[src/rtl/i2c_resp_pkg.sv]
// Shared types and constants for the I2C target responder.
package i2c_resp_pkg;

  typedef enum logic [2:0] {
    IDLE, ADDR, ADDR_ACK, WR_DATA, WR_ACK, RD_DATA, RD_ACK, IGNORE
  } state_e;

  localparam logic ACK  = 1'b0;
  localparam logic NACK = 1'b1;

  // Bit counter value reached once a full byte has been clocked
  localparam logic [3:0] BYTE_END = 4'd8;

endpackage

[src/rtl/i2c_resp_sync.sv]
// Synchronizes SCL/SDA into clk_i and derives SCL edges plus START/STOP conditions.
module i2c_resp_sync #(
  parameter int SYNC_STAGES = 2
) (
  input  logic clk_i,
  input  logic rst_ni,
  input  logic scl_i,
  input  logic sda_i,
  output logic sda_o,
  output logic scl_rise_o,
  output logic scl_fall_o,
  output logic start_o,
  output logic stop_o
);

  logic [SYNC_STAGES-1:0] r_scl_sync;
  logic [SYNC_STAGES-1:0] r_sda_sync;
  logic                   r_scl_q;
  logic                   r_sda_q;
  logic                   w_scl;
  logic                   w_sda;

  // Flops reset to 1 so the idle bus produces no edges coming out of reset
  always_ff @(posedge clk_i or negedge rst_ni) begin
    if (!rst_ni) begin
      r_scl_sync <= '1;
      r_sda_sync <= '1;
      r_scl_q    <= 1'b1;
      r_sda_q    <= 1'b1;
    end else begin
      r_scl_sync <= {r_scl_sync[SYNC_STAGES-2:0], scl_i};
      r_sda_sync <= {r_sda_sync[SYNC_STAGES-2:0], sda_i};
      r_scl_q    <= w_scl;
      r_sda_q    <= w_sda;
    end
  end

  assign w_scl = r_scl_sync[SYNC_STAGES-1];
  assign w_sda = r_sda_sync[SYNC_STAGES-1];

  assign sda_o      = w_sda;
  assign scl_rise_o =  w_scl & ~r_scl_q;
  assign scl_fall_o = ~w_scl &  r_scl_q;
  // SCL must be steady high across the SDA transition, so a condition never shares a cycle with an SCL edge
  assign start_o    = w_scl & r_scl_q &  r_sda_q & ~w_sda;
  assign stop_o     = w_scl & r_scl_q & ~r_sda_q &  w_sda;

endmodule

[src/rtl/i2c_target_responder.sv]
// I2C target: acknowledges TARGET_ADDR, hands written bytes to the client and serves read bytes from it.
module i2c_target_responder
  import i2c_resp_pkg::*;
#(
  parameter logic [6:0] TARGET_ADDR = 7'h22,
  parameter int         SYNC_STAGES = 2
) (
  input  logic       clk_i,
  input  logic       rst_ni,
  input  logic       scl_i,
  input  logic       sda_i,
  output logic       sda_pull_o,
  output logic [7:0] wr_data_o,
  output logic       wr_valid_o,
  output logic       rd_req_o,
  input  logic [7:0] rd_data_i,
  output logic       start_o,
  output logic       stop_o,
  output logic       busy_o
);

  logic w_sda, w_rise, w_fall, w_start, w_stop;

  i2c_resp_sync #(.SYNC_STAGES(SYNC_STAGES)) u_sync (
    .clk_i      (clk_i),
    .rst_ni     (rst_ni),
    .scl_i      (scl_i),
    .sda_i      (sda_i),
    .sda_o      (w_sda),
    .scl_rise_o (w_rise),
    .scl_fall_o (w_fall),
    .start_o    (w_start),
    .stop_o     (w_stop)
  );

  state_e     r_state, w_state_nxt;
  logic [3:0] r_cnt, w_cnt_nxt;
  logic [7:0] r_shift, w_shift_nxt;
  logic [7:0] r_rd_shift, w_rd_shift_nxt;
  logic [7:0] r_wr_data, w_wr_data_nxt;
  logic       r_pull, w_pull_nxt;
  logic       r_rw, w_rw_nxt;
  logic       r_wr_valid, w_wr_valid_nxt;
  logic       r_busy, w_busy_nxt;
  logic       w_rd_req;

  always_ff @(posedge clk_i or negedge rst_ni) begin
    if (!rst_ni) begin
      r_state    <= IDLE;
      r_cnt      <= '0;
      r_shift    <= '0;
      r_rd_shift <= '0;
      r_wr_data  <= '0;
      r_pull     <= 1'b0;
      r_rw       <= 1'b0;
      r_wr_valid <= 1'b0;
      r_busy     <= 1'b0;
    end else begin
      r_state    <= w_state_nxt;
      r_cnt      <= w_cnt_nxt;
      r_shift    <= w_shift_nxt;
      r_rd_shift <= w_rd_shift_nxt;
      r_wr_data  <= w_wr_data_nxt;
      r_pull     <= w_pull_nxt;
      r_rw       <= w_rw_nxt;
      r_wr_valid <= w_wr_valid_nxt;
      r_busy     <= w_busy_nxt;
    end
  end

  always_comb begin
    w_state_nxt    = r_state;
    w_cnt_nxt      = r_cnt;
    w_shift_nxt    = r_shift;
    w_rd_shift_nxt = r_rd_shift;
    w_wr_data_nxt  = r_wr_data;
    w_pull_nxt     = r_pull;
    w_rw_nxt       = r_rw;
    w_wr_valid_nxt = 1'b0;
    w_busy_nxt     = r_busy;
    w_rd_req       = 1'b0;

    if (w_stop) begin
      w_state_nxt = IDLE;
      w_cnt_nxt   = '0;
      w_pull_nxt  = 1'b0;
      w_busy_nxt  = 1'b0;
    end else if (w_start) begin
      w_state_nxt = ADDR;
      w_cnt_nxt   = '0;
      w_pull_nxt  = 1'b0;
      w_busy_nxt  = 1'b1;
    end else begin
      case (r_state)
        ADDR: begin
          if (w_rise && r_cnt != BYTE_END) begin
            w_shift_nxt = {r_shift[6:0], w_sda};
            w_cnt_nxt   = r_cnt + 4'd1;
          end else if (w_fall && r_cnt == BYTE_END) begin
            w_cnt_nxt = '0;
            if (r_shift[7:1] == TARGET_ADDR) begin
              w_state_nxt = ADDR_ACK;
              w_pull_nxt  = 1'b1;
              w_rw_nxt    = r_shift[0];
            end else begin
              w_state_nxt = IGNORE;
              w_pull_nxt  = 1'b0;
            end
          end
        end
        ADDR_ACK: begin
          if (w_fall) begin
            if (r_rw) begin
              w_state_nxt    = RD_DATA;
              w_rd_req       = 1'b1;
              w_rd_shift_nxt = rd_data_i;
              w_pull_nxt     = ~rd_data_i[7];
            end else begin
              w_state_nxt = WR_DATA;
              w_pull_nxt  = 1'b0;
            end
          end
        end
        WR_DATA: begin
          if (w_rise && r_cnt != BYTE_END) begin
            w_shift_nxt = {r_shift[6:0], w_sda};
            w_cnt_nxt   = r_cnt + 4'd1;
            if (r_cnt == BYTE_END - 4'd1) begin
              w_wr_data_nxt  = {r_shift[6:0], w_sda};
              w_wr_valid_nxt = 1'b1;
            end
          end else if (w_fall && r_cnt == BYTE_END) begin
            w_state_nxt = WR_ACK;
            w_pull_nxt  = 1'b1;
            w_cnt_nxt   = '0;
          end
        end
        WR_ACK: begin
          if (w_fall) begin
            w_state_nxt = WR_DATA;
            w_pull_nxt  = 1'b0;
          end
        end
        RD_DATA: begin
          // Master samples on the rise; the next bit goes out on the following fall
          if (w_rise && r_cnt != BYTE_END) begin
            w_cnt_nxt = r_cnt + 4'd1;
          end else if (w_fall) begin
            if (r_cnt == BYTE_END) begin
              w_state_nxt = RD_ACK;
              w_pull_nxt  = 1'b0;
              w_cnt_nxt   = '0;
            end else begin
              w_rd_shift_nxt = {r_rd_shift[6:0], 1'b0};
              w_pull_nxt     = ~r_rd_shift[6];
            end
          end
        end
        RD_ACK: begin
          if (w_rise && w_sda == NACK) begin
            w_state_nxt = IGNORE;
          end else if (w_fall) begin
            w_state_nxt    = RD_DATA;
            w_rd_req       = 1'b1;
            w_rd_shift_nxt = rd_data_i;
            w_pull_nxt     = ~rd_data_i[7];
          end
        end
        default: ;
      endcase
    end
  end

  assign sda_pull_o = r_pull;
  assign wr_data_o  = r_wr_data;
  assign wr_valid_o = r_wr_valid;
  assign rd_req_o   = w_rd_req;
  assign start_o    = w_start;
  assign stop_o     = w_stop;
  assign busy_o     = r_busy;

endmodule

[config.mk]
export PLATFORM = asap7
export DESIGN_NAME = i2c_target_responder
export DESIGN_NICKNAME = d
export VERILOG_FILES = /design/src/rtl/i2c_resp_pkg.sv /design/src/rtl/i2c_resp_sync.sv /design/src/rtl/i2c_target_responder.sv
export SDC_FILE = /design/constraint.sdc
export NUM_CORES = 1
export LEC_CHECK = 0
export BUFFER_PORTS_ARGS = -buffer_cell BUFx2_ASAP7_75t_R
export CORE_ASPECT_RATIO = 2
export CORE_MARGIN = 0.75
export CORE_UTILIZATION = 60
export CORNER = BC
export DETAILED_ROUTE_END_ITERATION = 16
export PLACE_DENSITY = 0.83
export SLEW_MARGIN = 20
export SYNTH_ARGS = -nofsm -noshare
export SYNTH_HDL_FRONTEND = slang
export SYNTH_HIERARCHICAL = 1
export SYNTH_MINIMUM_KEEP_SIZE = 0
export SYNTH_SLANG_ARGS = --single-unit
[constraint.sdc]
# times in ps, capacitances in fF
create_clock -name clk_i -period 440 [get_ports clk_i]
set_input_delay 66 -clock clk_i [delete_from_list [all_inputs] [get_ports clk_i]]
set_output_delay 66 -clock clk_i [all_outputs]
set_load 3 [all_outputs]
==> metrics.cfg, run 1 <==
[floorplan]
fp-row-count = 38
die_h_um = 11.8
design.core.area_um2 = 52.6
die_area_um2 = 79.0
ioPinCount = 26
initial_core_util_pct = 61.0
fp.dieW_um = 6.67

[sta]
fin_crit_sh_pct = 64.9
hold_ws_ps = 22.4
fmax_ghz = 3.50
setup_tns_ps = 0
rsz0062_at_grt = false
period_minus_slack_ps = 285
worst-slew-pin-transition_ps = 135
drv_slew = 0
hold_viol = 0
finalSetupViolations = 0
finalClockSkew_ps = 3.74
max_slew_margin_pct = 57.9

[clock_tree]
root_buffer = BUFx2
cts_htree_levels = 2
numCtsBuffers = 5
post-cts-setup-buffers = 0
cts_max_path_buffers = 2
hold_buffers = 0
clkSlewWorstSetupHoldPaths_ps = 27
cts_sinks = 40
insertion_delay_ps = 40
cts_tree = built
cts_resized = 0

[finish]
fin_cells = 367
fillers = 283
final_core_util_pct = 71.8
antenna_cells = 0
nNetsFinal = 302
drive_above_1_share_pct = 28.9
syn_to_final_growth_pct = 17.7

[power]
clkPwrFrac_pct = 15.8
p_int_w = 0.000305
ir_drop_mv = 6.76
p_sw_share_pct = 40.7
seq_power_share_pct = 42.8
power_density_mw_per_mm2 = 13600
combPwrFrac_pct = 41.5
p_sw_w = 0.000209
leakagePower_nw = 18.0

[global_routing]
grt_first_pass_wirelength_um = 939
grt_pass1_vias = 2131
grt_max_degree = 41
grt-ovfl-total = 0
track_usage_pct = 9.54

[detailed_routing]
ant_nets = 0
drt-m2-wl_um = 180
vias_per_cell = 5.96
avgRoutedWirePerCell_um = 1.49
routed_wl_um = 545
dr_wl_m4_um = 36
vias = 2189
drt-pass1-iter-count = 3
wl_m3_um = 309
drc = 0
drtIter0Drc = 63

[worst_setup_path]
start_kind = flop
reg2reg_depth = 8
r2r_start = u_sync/r_sda_sync[1]
worst-path-buf-inv = 2
crit_start = u_sync/r_sda_sync[1]
arrival_ps = 219
cp_top_family = simple AND/OR/NAND/NOR gates
endpoint_kind = output port
critPathKind = reg -> out
path_cells = INVx2 -> AND3x2 -> NOR2x1 -> AND2x2 -> AND4x1 -> BUFx2
max_stage_delay_ps = 50
required_ps = 374
rrSetupSlack_ps = 186
cp_max_fo = 9
crit_path_top_delay_cell = DFFASRHQNx1
r2r-end = r_state[0]

[placement]
placedCellCount = 359
finalWeightedCongestion = 0.542
io_buffers = 25
dp_hpwl_um = 423

[logic_synthesis]
synth.yosys.seq_area_share_pct = 47.3
synthesis.area_um2 = 32.1
synth-seq-cells = 40
synth_warnings = 33
syn_inst = 229
synth_cell_types = 30
avgSynthCellArea_um2 = 0.140

[min_path]
hold_depth = 1
holdPathEnd = u_sync/r_sda_sync[0]
worstHoldStart = sda_i
worstHoldPathType = in -> reg

[job]
maxCapViolations = 0

[outcome]
outcome = finished, final reports clean

==> worst max path at each step <==
stage / endpoint / slack (ps) / cells past startpoint
3_3_place_gp: r_state[0] / 196 / 8
6_report: rd_req_o / 155 / 6
2_1_floorplan: r_state[2] / 199 / 9
3_5_place_dp: r_state[0] / 192 / 8
4_1_cts: rd_req_o / 154 / 6
5_1_grt: rd_req_o / 147 / 6
==> synthesized netlist by cell type, drive strengths merged <==
master / n / share of area (%)
OR4: 4 / 1.3
INV: 31 / 4.4
DFFASRHQN: 40 / 47
AO32: 1 / 0.36
NAND2: 26 / 7.1
OAI21: 2 / 0.73
OA33: 1 / 0.45
MAJ: 1 / 0.41
AND5: 4 / 1.5
TIEHI: 2 / 0.27
BUF: 9 / 2.5
OA211: 7 / 2.5
OR2: 3 / 0.82
AO21: 18 / 5.0
AOI211: 2 / 1.1
AOI21: 15 / 5.5
AND2: 14 / 3.8
AO221: 2 / 0.91
AND4: 8 / 2.5
OA22: 1 / 0.45
AND3: 8 / 2.3
OA21: 15 / 4.8
OR3: 5 / 1.4
NOR2: 10 / 2.7
==> worst reg2reg max path, stage delays in order (launching register included) <==
cell and delay [ps]:
DFFASRHQNx1 50, INVx2 15, AND3x2 30, NOR2x1 26, AND2x2 24, OA211x2 29
AO221x1 38, AOI211x1 17, AO21x2 15
==> power groups by stage <==
stage                     combinational [W]  clock (W)  sequential, W
final                              0.000213  0.0000810       0.000220
after global routing               0.000224  0.0000864       0.000223
after CTS                          0.000212  0.0000827       0.000219
after detailed placement           0.000212          0       0.000223
after global placement             0.000207          0       0.000222
after floorplan                    0.000224          0       0.000199
==> layout by cell type (no fill, tap or decap) <==
cell type / count
AOI211x1: 2
BUFx8: 2
OA21x2: 15
OR3x1: 5
OAI21x1: 2
INVx2: 4
OR4x2: 1
AO32x1: 1
AND2x2: 14
AND3x1: 6
NAND2x1: 26
OA211x2: 7
AND5x1: 4
AO21x2: 2
AND3x2: 2
TIEHIx1: 40
AOI21x1: 15
DFFASRHQNx1: 40
OR4x1: 3
INVx1: 27
AO21x1: 16
BUFx2: 30
INVx3: 1
OR2x2: 3
AND4x1: 8
AO221x1: 2
NOR2x1: 10
OA22x2: 1
OA33x2: 1
MAJx2: 1
==> logic make-up (layout without fill, tap and decap cells) <==
| kind of cell | count (synthesis) | count (layout) | share of synthesized area [%] |
|---|---|---|---|
| AOI/OAI and AO/OA | 64 | 64 | 21.8 |
| adders and majority gates | 1 | 1 | 0.409 |
| buffers and inverters | 40 | 64 | 6.91 |
| DFF | 40 | 40 | 47.3 |
| other | 2 | 40 | 0.273 |
| and+or+nand+nor | 82 | 82 | 23.4 |
==> metal layers <==
layer | global-route usage [%] | part of all wire (%) | vias up
M1 | - | - | 859
M2 | 20.4 | 33 | 1208
M3 | 20.3 | 57 | 101
M4 | 2.44 | 6.6 | 21
M5 | 3.64 | 3.3 | 0
M6 | 0 | 0 | 0
M7 | 0 | 0 | -
==> registers in the layout, summed over array words and instances, names as in the netlist <==
name               cells
r_shift                8
r_state                3
u_sync/r_scl_sync      2
sda_pull_o             1
u_sync/r_sda_sync      2
u_sync/r_scl_q         1
r_rw                   1
busy_o                 1
wr_valid_o             1
u_sync/r_sda_q         1
r_rd_shift             7
r_cnt                  4
wr_data_o              8
==> final cells by class <==
| type | count | area, um2 | share of cell area (%) |
|---|---|---|---|
| Inverter | 31 | 1.41 | 3.74 |
| Clock inverter | 1 | 0.0729 | 0.193 |
| Timing Repair Buffer | 25 | 1.82 | 4.82 |
| Multi-Input combinational cell | 147 | 14.6 | 38.7 |
| Clock buffer | 7 | 0.714 | 1.89 |
| Sequential cell | 40 | 15.2 | 40.1 |
| Tie cell | 40 | 1.75 | 4.63 |
| Tap cell | 76 | 2.22 | 5.87 |
==> metrics by stage <==
stage	cell area, um2	setup WS [ps]	power [W]
floorplan	33.8	199	0.000423
global placement	37.0	196	0.000429
detailed placement	37.0	192	0.000435
CTS	37.8	154	0.000514
global route	37.8	147	0.000533
finish	37.8	155	0.000514
(Power assumes the default switching activity.)
==> run 2: changes to the inputs <==
CORE_UTILIZATION = 59   (was 60)
PLACE_DENSITY = 0.81   (was 0.83)
clock period = 300 ps   (was 440 ps; I/O delays follow)
==> run 2 against run 1 <==
  * Cell area up 1.4%
  * Power grew 54%
  * Flip-flop and latch count is the same
  * Clock-buffer cell count rose by 1
  * First-iteration DRC count fell by 24%
  * Setup slack worse by 120 ps
  * Register-to-register slack got worse by 140 ps
  * Critical path depth stayed put
  * Sequential share of layout area decreased by 0.57 points
  * Via count up 2.1%
  * Sequential power up 44%
  * Wire length increased by 6.1%
  * Critical path type unchanged
  * Critical endpoint unchanged
==> metrics.cfg, run 2 (synthesized netlist as in run 1, its figures left out) <==
[finish]
nNetsFinal = 306  ; +1.3%
layout_common_cells = DFFASRHQNx1, TIEHIx1, BUFx2, INVx1, NAND2x1
ff_latch_area_um2 = 15.2  ; unchanged
multi_input_area_um2 = 14.6  ; unchanged
antenna_cells = 0  ; unchanged
drive_above_1_share_pct = 29.8  ; +0.96 points
fillers = 288  ; +1.8%
fin_area_um2 = 38.3  ; +1.4%
syn_to_final_growth_pct = 19.4

[clock_tree]
cts_htree_levels = 2  ; unchanged
cts_sinks = 40  ; unchanged
numCtsBuffers = 5  ; unchanged
cts_resized = 0  ; unchanged
cts_max_path_buffers = 2  ; unchanged
cts_tree = built
insertion_delay_ps = 40  ; about the same
root_buffer = BUFx2
clkSlewWorstSetupHoldPaths_ps = 25  ; -2 ps

[sta]
rsz0062_at_grt = false
fin_crit_sh_pct = 88.1
max_slew_margin_pct = 58.9  ; +1.0 points
period_minus_slack_ps = 264
worst-slew-pin-transition_ps = 131  ; -3.32 ps
finalSetupViolations = 0  ; unchanged
setup_tns_ps = 0  ; unchanged
finalClockSkew_ps = 3.56  ; -0.178 ps
hold_viol = 0  ; unchanged
fmax_ghz = 3.79
drv_slew = 0  ; unchanged

[floorplan]
initial_core_util_pct = 60.3  ; -0.64 points
ioPinCount = 26  ; unchanged
die_area_um2 = 80.1  ; +1.4%
die_h_um = 11.9  ; +0.73%
fp.dieW_um = 6.71  ; +0.64%
design.core.area_um2 = 53.2  ; +1.1%
fp-row-count = 38  ; unchanged

[outcome]
outcome = finished, final reports clean

[min_path]
worstHoldStart = scl_i
worstHoldPathType = in -> reg

[global_routing]
grt_first_pass_wirelength_um = 974  ; +3.7%
track_usage_pct = 9.80  ; +0.26 points
grt-ovfl-total = 0  ; unchanged
grt_pass1_vias = 2229  ; +4.6%
grt_max_degree = 41  ; unchanged

[detailed_routing]
ant_nets = 0  ; unchanged
drtIter0Drc = 48  ; -24%
routed_wl_um = 578  ; +6.1%
drc = 0  ; unchanged
drt-pass1-iter-count = 3  ; unchanged
vias_per_cell = 6.02  ; +0.96%
vias = 2234  ; +2.1%
avgRoutedWirePerCell_um = 1.56  ; +4.9%

[worst_setup_path]
endpoint_kind = output port
crit_end = rd_req_o
r2r_start = u_sync/r_scl_q
critPathKind = reg -> out
reg2reg_depth = 8  ; unchanged
r2r-end = r_state[2]
rrSetupSlack_ps = 46  ; -140 ps
cp_max_fo = 9  ; unchanged
start_kind = flop
required_ps = 255  ; -119 ps
crit_start = u_sync/r_scl_q
arrival_ps = 219  ; about the same

[placement]
dp_hpwl_um = 446  ; +5.3%
place_area_um2 = 37.2  ; +0.47%
finalWeightedCongestion = 0.532  ; -1.7%
io_buffers = 25  ; unchanged

[job]
maxCapViolations = 0  ; unchanged

[power]
power_w = 0.000790  ; +54%
leakagePower_nw = 18.5  ; +3.0%
power_density_mw_per_mm2 = 20600  ; +52%
ir_drop_mv = 13.5  ; +99%

## run 2: cell types whose count changed in the layout (fill, tap and decap cells not counted)
| cell | change |
|---|---|
| BUFx8 | -1 |
| BUFx12 | +2 |
| INVx3 | -1 |
| BUFx2 | +2 |
| BUFx3 | +2 |
## run 2: layout make-up
type | count | area share [%]
Sequential cell | 40 | 39.6
Multi-Input combinational cell | 147 | 38.2
Tap cell | 76 | 5.78
Timing Repair Buffer | 29 | 5.59
Tie cell | 40 | 4.57
Inverter | 31 | 3.69
Clock buffer | 8 | 2.63
## run 2: how the worst min path moves through the flow
stage                                end  slack (ps)  cells after the start
floorplan                 u_sync/r_scl_q          19                      0
global placement    u_sync/r_scl_sync[1]          31                      1
detailed placement  u_sync/r_scl_sync[1]          32                      1
CTS                 u_sync/r_scl_sync[0]           2                      1
global route        u_sync/r_scl_sync[0]          12                      2
finish              u_sync/r_scl_sync[0]          14                      2
## run 2: per-layer routing
metal	GRT usage (%)	routed length, um	vias to the layer above
M1	-	-	867
M2	18.3	175	1241
M3	23.0	342	97
M4	2.08	29	29
M5	3.80	30	0
M6	0	0	0
M7	0	0	-
## run 2: what timing repair did
action | 4_1_cts | 5_1_grt
hold buffers | 0 | 2
endpoints found under the hold margin | 0 | 2
setup buffers | 0 | 0
## run 2: report_power, final
part,switching [W],leakage [nW],internal (W)
logic,0.000170,13.1,0.000154
registers,0.0000742,4.53,0.000242
clock network,0.0000667,0.826,0.0000825
## run 2: metrics by stage
step | worst slack (ps) | hold slack, ps | util, % | cells
after floorplan | 58.7 | 19.2 | - | 267
after global placement | 56.3 | 31.1 | 69.9 | 361
after detailed placement | 50.6 | 31.6 | 69.9 | 361
after CTS | 37.2 | 1.60 | 71.8 | 369
after global routing | 30.3 | 11.6 | 72.0 | 371
final | 35.8 | 13.9 | 72.0 | 371
## run 2: critical path, stage by stage (launching register included)
cell and delay [ps]:
DFFASRHQNx1 52, NOR2x1 15, AND3x2 21, NOR2x1 27, AND2x2 25, AND4x1 22, BUFx2 17
==> run 3: changes to the inputs <==
CORE_ASPECT_RATIO = default   (was 2)
==> run 3 against run 2 <==
  * Global-route usage shrank 0.85 points
  * Hold slack lost 0.87 ps
  * Wire length shrank 9.0%
  * Die area shrank 1.6%
  * Critical endpoint unchanged
  * Register-to-register slack is essentially flat
==> metrics.cfg, run 3 (synthesized netlist as in run 1, its figures left out) <==
[floorplan]
fp-row-count = 27  ; -29%
design.core.area_um2 = 53.5  ; +0.66%
initial_core_util_pct = 59.9  ; -0.39 points
ioPinCount = 26  ; unchanged
fp.dieW_um = 8.88  ; +32%
die_h_um = 8.88  ; -26%
die_area_um2 = 78.8  ; -1.6%

[clock_tree]
numCtsBuffers = 5  ; unchanged
cts_tree = built
clkSlewWorstSetupHoldPaths_ps = 28  ; +3 ps
cts_sinks = 40  ; unchanged
cts_max_path_buffers = 2  ; unchanged
insertion_delay_ps = 40  ; about the same
cts_htree_levels = 2  ; unchanged
cts_resized = 0  ; unchanged
root_buffer = BUFx2

[worst_setup_path]
crit_path_top_delay_cell = DFFASRHQNx1
crit_start = u_sync/r_scl_q
crit_top_cell = NOR2x1
endpoint_kind = output port
path_cells = NOR2x1 -> AND3x2 -> NOR2x1 -> AND2x2 -> AND4x1 -> BUFx2
arrival_ps = 219  ; about the same
cp_max_fo = 9  ; unchanged
cp_top_family = simple AND/OR/NAND/NOR gates
max_stage_delay_ps = 52  ; about the same
worst-path-buf-inv = 1  ; unchanged
required_ps = 255  ; about the same
start_kind = flop
critPathKind = reg -> out
r2r_start = u_sync/r_scl_q

[finish]
antenna_cells = 0  ; unchanged
fin_area_um2 = 37.5  ; -2.2%
layout_common_cells = DFFASRHQNx1, TIEHIx1, BUFx2, INVx1, NAND2x1
drive_above_1_share_pct = 30.1  ; +0.24 points
nNetsFinal = 307  ; +0.33%
syn_to_final_growth_pct = 16.8
fillers = 280  ; -2.8%

[placement]
post-place-ws_ps = 52.3  ; +1.65 ps
dp_hpwl_um = 395  ; -11%
io_buffers = 25  ; unchanged
finalWeightedCongestion = 0.550  ; +3.3%
place_area_um2 = 36.6  ; -1.5%

[sta]
finalSetupViolations = 0  ; unchanged
hold_viol = 0  ; unchanged
worst-slew-pin-transition_ps = 145  ; +13.6 ps
fin_crit_sh_pct = 88.0  ; -0.099 points
setup_tns_ps = 0  ; unchanged
max_slew_margin_pct = 54.7  ; -4.2 points
setup_slack_ps = 36.1  ; +0.297 ps
rsz0062_at_grt = false
fmax_ghz = 3.79  ; +0.11%
period_minus_slack_ps = 264  ; -0.297 ps
finalClockSkew_ps = 4.51  ; +0.947 ps
drv_slew = 0  ; unchanged

[global_routing]
grt-ovfl-total = 0  ; unchanged
grt_max_degree = 41  ; unchanged
grt_first_pass_wirelength_um = 898  ; -7.8%
grt_pass1_vias = 2067  ; -7.3%
track_usage_pct = 8.95  ; -0.85 points

[detailed_routing]
routed_wl_um = 526  ; -9.0%
vias_per_cell = 6.42  ; +6.6%
avgRoutedWirePerCell_um = 1.50  ; -3.5%
drt-pass1-iter-count = 4  ; +1
drtIter0Drc = 44  ; -8.3%
ant_nets = 0  ; unchanged
vias = 2247  ; +0.58%
drc = 0  ; unchanged

[outcome]
outcome = finished, final reports clean

[min_path]
worstHoldStart = sda_i
worstHoldPathType = in -> reg

[power]
ir_drop_mv = 3.96  ; -71%
power_density_mw_per_mm2 = 20100  ; -2.5%
power_w = 0.000753  ; -4.7%
leakagePower_nw = 18.2  ; -1.4%

[job]
maxCapViolations = 0  ; unchanged

-- run 3: cell types whose count changed in the layout (fill, tap and decap cells not counted) --
cell / delta
INVx5: +1
INVx3: +1
BUFx12: -2
BUFx3: +1
-- run 3: cell type report --
type | count | area (um2) | area share, %
Clock buffer | 6 | 0.539 | 1.44
Clock inverter | 2 | 0.175 | 0.467
Inverter | 31 | 1.41 | 3.77
Multi-Input combinational cell | 147 | 14.6 | 39.0
Sequential cell | 40 | 15.2 | 40.5
Tap cell | 54 | 1.57 | 4.20
Tie cell | 40 | 1.75 | 4.67
Timing Repair Buffer | 30 | 2.23 | 5.95
-- run 3: timing repair --
action	in CTS	in global routing
setup buffers	0	0
hold buffers	0	2
hold endpoints to repair	0	2
-- run 3: final timing paths --
kind / to / slack (ps) / cells past startpoint
setup reg to reg: r_state[0] / 45 / 8
hold / removal: u_sync/r_sda_sync[0] / 13 / 2
hold reg to reg: u_sync/r_scl_sync[1] / 32 / 1
setup / recovery: rd_req_o / 36 / 6
max in group asynchronous: u_sync/r_scl_sync[0] / 212 / 1
min in group asynchronous: r_state[1] / 20 / 1
-- run 3: per-stage QoR --
| step | instances | hold WS, ps | util, % |
|---|---|---|---|
| 2_1_floorplan | 267 | 19.2 | - |
| 3_3_place_gp | 340 | 31.3 | 68.4 |
| 3_5_place_dp | 340 | 32.1 | 68.4 |
| 4_1_cts | 348 | 0.321 | 69.7 |
| 5_1_grt | 350 | 9.52 | 70.0 |
| 6_report | 350 | 13.0 | 70.0 |
-- run 3: layer usage --
metal	vias to the layer above	part of all wire [%]	wire length (um)	track usage (%)
M1	869	-	-	-
M2	1209	37	196	21.5
M3	147	51	267	17.4
M4	22	9.1	48	2.59
M5	0	2.7	14	2.50
M6	0	0	0	0
M7	-	0	0	0
-- run 3: power by group --
group | leakage [nW] | internal (W) | switching [W]
Combinational | 13.2 | 0.000157 | 0.000172
Sequential | 4.53 | 0.000242 | 0.0000701
Clock | 0.500 | 0.0000425 | 0.0000694
